`config.mk`:
```
export PLATFORM = asap7
export DESIGN_NAME = alu_cmd_sequencer
export DESIGN_NICKNAME = d
export VERILOG_FILES = /design/src/rtl/alu_cmd_sequencer.sv
export SDC_FILE = /design/constraint.sdc
export NUM_CORES = 1
export LEC_CHECK = 0
export BUFFER_PORTS_ARGS = -buffer_cell BUFx2_ASAP7_75t_R
export CAP_MARGIN = 15
export CORE_AREA = 1 1 23 23.2
export CORNER = BC
export DETAILED_ROUTE_END_ITERATION = 6
export DIE_AREA = 0 0 24 24.2
export PLACE_DENSITY = 0.89
export SLEW_MARGIN = 20
export SYNTH_ARGS = -nofsm -noshare
export SYNTH_HDL_FRONTEND = slang
export SYNTH_SLANG_ARGS = --single-unit
```
`constraint.sdc`:
```
# times in ps, capacitances in fF
create_clock -name clk -period 280 [get_ports clk]
set_clock_uncertainty 15 [all_clocks]
set_input_delay 14 -clock clk [delete_from_list [all_inputs] [get_ports clk]]
set_output_delay 14 -clock clk [all_outputs]
set_load 3 [all_outputs]
```
`src/rtl/alu_cmd_sequencer.sv`:
```
// Replays a host-loaded program of byte-ALU commands at one per cycle and
// captures flagged ALU results into a result buffer for host readback.
module alu_cmd_sequencer #(
  parameter int         DEPTH       = 16,
  parameter int         ALU_LATENCY = 1,
  parameter logic [3:0] NOP_OPCODE  = 4'h0
) (
  input  logic                     clk,
  input  logic                     rst_n,
  input  logic                     load_valid,
  input  logic [6:0]               load_ctrl,
  input  logic [7:0]               load_data,
  output logic                     load_ready,
  input  logic                     clear,
  input  logic                     start,
  output logic                     busy,
  output logic                     done,
  output logic [3:0]               alu_opcode,
  output logic                     alu_accum_source,
  output logic                     alu_value_source,
  output logic [7:0]               alu_data,
  input  logic [7:0]               alu_result,
  output logic [$clog2(DEPTH):0]   prog_count,
  output logic [$clog2(DEPTH):0]   res_count,
  input  logic [$clog2(DEPTH)-1:0] rd_addr,
  output logic [7:0]               rd_data
);
  localparam int AW = $clog2(DEPTH);
  localparam int CW = AW + 1;

  typedef enum logic [1:0] {IDLE, RUN, DRAIN, DONE} state_t;

  state_t        state_q, state_d;
  logic [CW-1:0] prog_count_q, prog_count_d;
  logic [CW-1:0] res_count_q, res_count_d;
  logic [CW-1:0] pc_q, pc_d;
  logic [1:0]    drain_q, drain_d;
  logic [3:0]    opcode_q, opcode_d;
  logic          accum_q, accum_d;
  logic          value_q, value_d;
  logic [7:0]    data_q, data_d;
  logic          cap_q [ALU_LATENCY+1];
  logic          cap_d;
  logic [7:0]    rd_data_q;

  // Entry layout: [14]=capture, [13]=accum_source, [12]=value_source, [11:8]=opcode, [7:0]=operand
  logic [14:0]   prog_mem [DEPTH];
  logic [7:0]    res_mem  [DEPTH];

  logic          load_fire;
  logic          capture_fire;
  logic          issue;
  logic [14:0]   issue_entry;

  assign load_ready = (state_q == IDLE) && (prog_count_q < CW'(DEPTH));

  always_comb begin
    state_d      = state_q;
    prog_count_d = prog_count_q;
    res_count_d  = res_count_q;
    pc_d         = pc_q;
    drain_d      = drain_q;
    load_fire    = 1'b0;
    issue        = 1'b0;
    issue_entry  = '0;
    capture_fire = cap_q[ALU_LATENCY] && (res_count_q < CW'(DEPTH));

    if (capture_fire) res_count_d = res_count_q + CW'(1);

    case (state_q)
      IDLE: begin
        if (clear) begin
          prog_count_d = '0;
          res_count_d  = '0;
        end else begin
          load_fire = load_valid && load_ready;
          if (load_fire) prog_count_d = prog_count_q + CW'(1);
          if (start) begin
            res_count_d = '0;
            if (prog_count_d != '0) begin
              // Entry 0 may be the one being written this same cycle
              issue       = 1'b1;
              issue_entry = (prog_count_q == '0) ? {load_ctrl, load_data} : prog_mem[0];
              pc_d        = CW'(1);
              state_d     = RUN;
            end else begin
              state_d = DONE;
            end
          end
        end
      end
      RUN: begin
        if (pc_q == prog_count_q) begin
          drain_d = '0;
          state_d = DRAIN;
        end else begin
          issue       = 1'b1;
          issue_entry = prog_mem[pc_q[AW-1:0]];
          pc_d        = pc_q + CW'(1);
        end
      end
      DRAIN: begin
        if (drain_q == 2'(ALU_LATENCY - 1)) state_d = DONE;
        else                                drain_d = drain_q + 2'd1;
      end
      DONE:    state_d = IDLE;
      default: state_d = IDLE;
    endcase

    opcode_d = issue ? issue_entry[11:8] : NOP_OPCODE;
    accum_d  = issue && issue_entry[13];
    value_d  = issue && issue_entry[12];
    data_d   = issue ? issue_entry[7:0] : 8'h00;
    cap_d    = issue && issue_entry[14];
  end

  always_ff @(posedge clk or negedge rst_n) begin
    if (!rst_n) begin
      state_q      <= IDLE;
      prog_count_q <= '0;
      res_count_q  <= '0;
      pc_q         <= '0;
      drain_q      <= '0;
      opcode_q     <= NOP_OPCODE;
      accum_q      <= 1'b0;
      value_q      <= 1'b0;
      data_q       <= 8'h00;
      cap_q[0]     <= 1'b0;
      rd_data_q    <= 8'h00;
    end else begin
      state_q      <= state_d;
      prog_count_q <= prog_count_d;
      res_count_q  <= res_count_d;
      pc_q         <= pc_d;
      drain_q      <= drain_d;
      opcode_q     <= opcode_d;
      accum_q      <= accum_d;
      value_q      <= value_d;
      data_q       <= data_d;
      cap_q[0]     <= cap_d;
      rd_data_q    <= res_mem[rd_addr];
    end
  end

  // Stage N of the capture pipe lines up with the result of the command issued N cycles earlier
  genvar gi;
  generate
    for (gi = 1; gi <= ALU_LATENCY; gi++) begin : g_cap
      always_ff @(posedge clk or negedge rst_n) begin
        if (!rst_n) cap_q[gi] <= 1'b0;
        else        cap_q[gi] <= cap_q[gi-1];
      end
    end
  endgenerate

  always_ff @(posedge clk) begin
    if (load_fire)    prog_mem[prog_count_q[AW-1:0]] <= {load_ctrl, load_data};
    if (capture_fire) res_mem[res_count_q[AW-1:0]]   <= alu_result;
  end

  assign busy             = (state_q == RUN) || (state_q == DRAIN);
  assign done             = (state_q == DONE);
  assign alu_opcode       = opcode_q;
  assign alu_accum_source = accum_q;
  assign alu_value_source = value_q;
  assign alu_data         = data_q;
  assign prog_count       = prog_count_q;
  assign res_count        = res_count_q;
  assign rd_data          = rd_data_q;
endmodule

```
==> impl_metrics.py, run 1 <==
metrics = {
    "hold_path": {
        "hold_depth": 5,
        "min_from": "load_data[2]",
        "hold_class": "primary input to flop",
        "whs_endpoint": "prog_mem[0][2]",
    },
    "pwr": {
        "seqPwrFrac_pct": 42.4,
        "total_power_mw": 7.78,
        "p_per_area_nw_per_um2": 26000,
        "power_switching_share_pct": 32.6,
        "ir_drop_uv": 14900,
        "p_comb_share_pct": 37.6,
        "p_clk_share_pct": 20.0,
        "cellInternalPower_mw": 5.24,
        "p_leak_nw": 190,
        "power_switching_mw": 2.53,
    },
    "routing": {
        "postRouteAntennaNets": 0,
        "m4_length_um": 735,
        "first_iter_violations": 632,
        "wl_m3_um": 2990,
        "highest-signal-layer": "M5",
        "routed_wl_um": 5770,
        "vias": 19789,
        "vias_per_cell": 7.90,
        "m2_length_um": 1930,
        "avgRoutedWirePerCell_um": 2.30,
        "dr.pass1.iters": 4,
        "route.detailed.drc": 0,
    },
    "yosys": {
        "syn-instance-count": 2188,
        "synth_commonest_cells": "DFFHQNx1 (368), AO21x1 (351), NAND2x1 (253)",
        "seq_area_frac_synth_pct": 44.5,
        "yosys.area.top_type_share_pct": 38.6,
        "synth_async_sr_flop_share_pct": 10.5,
        "synthAdderAreaFrac_pct": 0,
        "yosysMostFrequentCell": "DFFHQNx1",
        "ys_warn_count": 1,
        "synth_xor_area_share_pct": 0.404,
        "synth-simple-area-share_pct": 21.2,
        "yosysTopAreaCell": "DFFHQNx1",
        "yosys-top-cells-area": "DFFHQNx1 (39%), AO21x1 (11%), NAND2x1 (8.0%), OA211x2 (7.5%), NOR2x1 (7.1%)",
        "synth_comb_area_leader": "compound AO/OA/AOI/OAI gates",
        "avgSynthCellArea_um2": 0.127,
        "synth_compound_area_share_pct": 25.0,
        "ys_seq_elements": 411,
        "synthFlopType": "DFFHQNx1",
        "ys_types": 34,
        "syn_area_um2": 278,
    },
    "cts": {
        "cts_tree": "done",
        "cts_sinks": 411,
        "post_cts_resized": 0,
        "clkLatencyLatePin_ps": 71,
        "cts_buffer_depth": 3,
        "clkTransAtPathRegs_ps": 17,
        "htreeDepth": 1,
        "cts-root-buf": "BUFx8",
        "numCtsBuffers": 21,
    },
    "place": {
        "io_buffers": 66,
        "dp_hpwl_um": 3590,
        "place_congestion": 0.571,
    },
    "global_route": {
        "grt_pass1_wl_um": 9040,
        "track_usage_pct": 11.7,
        "overflow": 0,
        "grt_pass1_vias": 17714,
        "grt_max_degree": 58,
    },
    "sta": {
        "slew_violations": 0,
        "max_freq_mhz": 3730,
        "finalCritPeriodShare_pct": 95.9,
        "max_slew_margin_pct": 45.7,
        "hold_viol_final": 0,
        "worst_pin_slew_ps": 174,
        "fin_tns_setup_ps": 0,
        "setup_viol": 0,
        "period_needed_ps": 268,
        "rsz0062_at_grt": "false",
    },
    "die": {
        "fp.dieH_um": 24.2,
        "initial_core_util_pct": 58.0,
        "core_um2": 479,
        "die-area_um2": 581,
        "die_w_um": 24,
        "row_count": 81,
        "boundaryPins": 67,
    },
    "critical_path": {
        "timing.rr.start": "pc_q[0]",
        "end_kind": "flop",
        "crit_path_cell_trace": "BUFx6f -> BUFx6f -> OA211x2 -> OA33x2 -> AO32x1",
        "r2r_setup_slack_ps": 12,
        "ff2ff_path_depth": 5,
        "cp_slowest_cell": "DFFASRHQNx1",
        "crit_required_ps": 327,
        "startpoint_type": "flop",
        "cp_max_fo": 57,
        "worstSetupPathType": "flop to flop",
        "r2r_end": "alu_value_source",
        "worstPathArrival_ps": 316,
        "slowest_delay_ps": 52,
        "path_common_cell": "BUFx6f",
    },
    "cells_and_area": {
        "antenna_cells": 0,
        "finalNetCount": 2362,
        "drive_above_1_share_pct": 27.7,
        "area_growth_pct": 7.62,
    },
    "status": {
        "status": "finished clean",
    },
    "run": {
        "maxCapViolCount": 0,
    },
}
critical path, delay by kind of cell (launching register included):
family	cells	cell delay [ps]
compound gates	3	99
buf+inv	2	52
flops	1	52
power by group through the flow:
| stage | Combinational (mW) | Clock [mW] | Sequential, mW |
|---|---|---|---|
| final | 2.92 | 1.56 | 3.30 |
| after global routing | 3.02 | 1.61 | 3.32 |
| after CTS | 2.88 | 1.55 | 3.30 |
| after detailed placement | 2.78 | 0 | 3.37 |
| after global placement | 2.75 | 0 | 3.36 |
| after floorplan | 2.52 | 0 | 3.32 |
flip-flops by register name, summed over array words and instances, names as in the netlist:
register / cells
alu_accum_source: 1
alu_data: 8
alu_opcode: 4
alu_value_source: 1
cap_q: 2
drain_q: 2
pc_q: 5
prog_count: 5
prog_mem: 240
rd_data: 8
res_count: 5
res_mem: 128
state_q: 2
per-layer routing:
layer,vias up,GRT usage [%]
M7,-,0
M6,0,0
M5,0,1.58
M4,106,2.12
M3,1475,25.7
M2,10640,27.1
M1,7568,-
cell families after synthesis:
family	after synthesis
compound gates	689
simple gates	666
buf+inv	414
flops	411
xor+xnor	7
other cells	1
per-stage QoR:
stage / setup WS, ps / util [%] / hold slack, ps / cells / area, um2
3_5_place_dp: 24.6 / 58.5 / 17.0 / 2323 / 280
6_report: 11.6 / 62.4 / 3.79 / 2506 / 299
3_3_place_gp: 31.7 / 58.5 / 15.9 / 2323 / 280
4_1_cts: 20.8 / 62.4 / 0.136 / 2505 / 299
2_1_floorplan: 56.4 / - / -17.9 / 2230 / 280
5_1_grt: 11.3 / 62.4 / 0.501 / 2506 / 299
cells in the final DEF, fill, tap and decap left out, drive strengths merged, types with 3 or more instances in the layout:
master     instances
DFFHQN           368
AO21             366
BUF              292
NAND2            253
INV              236
NOR2             225
OA211            180
AND3             120
OA21              83
DFFASRHQN         43
TIEHI             43
OA33              30
OR3               25
AND2              21
AO32              16
OAI21             10
OR2                9
AND4               7
XOR2               6
AOI21              3
OR4                3
repair_timing:
action | CTS | global route
setup buffers | 0 | 0
hold buffers | 145 | 1
hold endpoints to repair | 450 | 1
worst max path at each step:
stage | cells after the start | start | slack [ps] | endpoint
after CTS | 7 | state_q[0] | 21 | prog_count[3]
after detailed placement | 5 | state_q[0] | 25 | prog_mem[9][10]
after global routing | 7 | state_q[1] | 11 | prog_count[3]
final | 5 | pc_q[0] | 12 | alu_value_source
after floorplan | 7 | prog_count[4] | 56 | prog_mem[1][7]
after global placement | 5 | state_q[0] | 32 | prog_mem[9][8]
cell type report:
class	count	area, um2
Timing Repair Buffer	262	20.8
Multi-Input combinational cell	1362	130
Clock buffer	30	7.73
Inverter	229	10.1
Tie cell	43	1.88
Fill cell	2091	180
Clock inverter	7	0.642
Sequential cell	411	124
Tap cell	162	4.72
Power figures use the tool's default switching activity.
==> run 2, diff against run 1 <==
--- a/config.mk
+++ b/config.mk
@@ -9,9 +9,11 @@
 export CAP_MARGIN = 15
 export CORE_AREA = 1 1 23 23.2
 export CORNER = BC
+export CTS_BUF_LIST = BUFx8_ASAP7_75t_R
 export DETAILED_ROUTE_END_ITERATION = 6
 export DIE_AREA = 0 0 24 24.2
 export PLACE_DENSITY = 0.89
+export RECOVER_POWER = 25
 export SLEW_MARGIN = 20
 export SYNTH_ARGS = -nofsm -noshare
 export SYNTH_HDL_FRONTEND = slang
==> impl_metrics.py, run 2 (synthesis results as in run 1) <==
metrics = {
    "run": {
        "maxCapViolCount": 0,
    },
    "global_route": {
        "track_usage_pct": 11.8,
        "grt_pass1_wl_um": 9070,
        "grt_max_degree": 58,
        "grt_pass1_vias": 17919,
        "overflow": 0,
    },
    "cts": {
        "htreeDepth": 2,
        "cts_sinks": 411,
        "clkTransAtPathRegs_ps": 14,
        "clkLatencyLatePin_ps": 68,
        "cts_tree": "done",
        "cts_post_setup_buffers_inserted": 0,
        "cts-root-buf": "BUFx8",
        "numCtsBuffers": 46,
        "cts_buffer_depth": 3,
    },
    "sta": {
        "worst_pin_slew_ps": 199,
        "hold_viol_final": 0,
        "rsz0062_at_grt": "false",
        "setup_ws_ps": 19.3,
        "fin_tns_setup_ps": 0,
        "slew_violations": 0,
        "setup_viol": 0,
        "max_slew_margin_pct": 37.9,
        "finalCritPeriodShare_pct": 93.1,
        "max_freq_mhz": 3840,
        "period_needed_ps": 261,
        "hold_slack_ps": 2.63,
    },
    "routing": {
        "route.detailed.drc": 0,
        "highest-signal-layer": "M5",
        "routed_wl_um": 5810,
        "avgRoutedWirePerCell_um": 2.30,
        "vias": 19805,
        "m4_length_um": 785,
        "dr.pass1.iters": 4,
        "postRouteAntennaNets": 0,
        "first_iter_violations": 623,
        "vias_per_cell": 7.83,
        "m2_length_um": 1930,
        "wl_m3_um": 2960,
    },
    "pwr": {
        "p_leak_nw": 189,
        "ir_drop_uv": 13300,
        "total_power_mw": 7.91,
        "p_per_area_nw_per_um2": 26300,
    },
    "die": {
        "row_count": 81,
        "core_um2": 479,
        "fp.dieH_um": 24.2,
        "boundaryPins": 67,
        "initial_core_util_pct": 58.0,
        "die_w_um": 24,
        "die-area_um2": 581,
    },
    "critical_path": {
        "startpoint_type": "flop",
        "ff2ff_path_depth": 7,
        "cp_top_family": "simple AND/OR/NAND/NOR gates",
        "slowest_delay_ps": 53,
        "r2r_setup_slack_ps": 19,
        "crit_path_cell_trace": "AND4x1 -> AND3x1 -> BUFx6f -> NAND2x1 -> BUFx3 -> OAI21x1 -> BUFx2",
        "end_kind": "flop",
        "critPathBufInv": 3,
        "r2r_end": "prog_count[3]",
        "timing.rr.start": "state_q[1]",
        "cp_slowest_cell": "AND3x1",
        "worstSetupPathType": "flop to flop",
        "worstPathArrival_ps": 297,
        "cp_max_fo": 16,
        "crit_required_ps": 316,
    },
    "hold_path": {
        "whs_endpoint": "prog_mem[12][11]",
        "hold_class": "primary input to flop",
        "min_from": "load_ctrl[3]",
        "hold_depth": 5,
    },
    "status": {
        "status": "finished clean",
    },
    "cells_and_area": {
        "fin_util_pct": 62.6,
        "final_common_cell": "DFFHQNx1",
        "antenna_cells": 0,
        "layout_common_cells": "DFFHQNx1 (368), AO21x1 (351), NAND2x1 (253)",
        "fillers": 2098,
        "finalNetCount": 2366,
        "drive_above_1_share_pct": 27.5,
        "instances_no_fill": 2528,
        "area_growth_pct": 7.92,
        "largest_reg_flops": 240,
        "postLayoutCellArea_um2": 300,
    },
    "place": {
        "place_congestion": 0.571,
        "dp_hpwl_um": 3590,
        "place_area_um2": 280,
        "dp_slack_ps": 24.6,
        "io_buffers": 66,
        "dp.cells": 2323,
    },
}
## run 2: changes by cell type in the layout (fill, tap and decap cells not counted), moves of 2 or more
cell | previous run | this run
BUFx12 | 4 | 0
BUFx16f | 18 | 0
BUFx2 | 214 | 193
BUFx3 | 33 | 31
BUFx4f | 3 | 0
BUFx8 | 3 | 54
INVx1 | 227 | 248
INVx3 | 5 | 3
INVx5 | 2 | 0
## run 2: timing repair
action / CTS / global route
endpoints found under the setup margin: 0 / 0
resized for setup: 0 / 0
hold endpoints to repair: 450 / 8
hold buffers: 124 / 1
## run 2: worst min-delay path: stages
cell	delay, ps
BUFx2	10
BUFx2	12
BUFx2	12
BUFx2	24
OA21x2	21
## run 2: worst max path at each step
stage             startpoint         endpoint  cells after the start
4_1_cts           state_q[0]    prog_count[3]                      7
5_1_grt           state_q[1]    prog_count[3]                      7
3_5_place_dp      state_q[0]  prog_mem[9][10]                      5
2_1_floorplan  prog_count[4]   prog_mem[1][7]                      7
6_report          state_q[1]    prog_count[3]                      7
3_3_place_gp      state_q[0]   prog_mem[9][8]                      5
## run 2: final cells by class
type,instances,area (um2),area share (%)
Multi-Input combinational cell,1362,130,43.3
Sequential cell,411,124,41.2
Timing Repair Buffer,241,19.3,6.42
Inverter,229,10.0,3.35
Clock buffer,54,9.45,3.15
Tap cell,162,4.72,1.57
Tie cell,43,1.88,0.627
Clock inverter,26,1.34,0.447
## run 2: report_power, final
| group | switching [mW] | internal, mW |
|---|---|---|
| clock network | 0.792 | 0.893 |
| registers | 0.346 | 2.96 |
| logic | 1.41 | 1.50 |
## run 2: metal layers
metal,GRT usage (%),up-vias
M7,0,-
M6,0,0
M5,2.42,0
M4,2.38,155
M3,25.4,1487
M2,27.3,10569
M1,-,7594
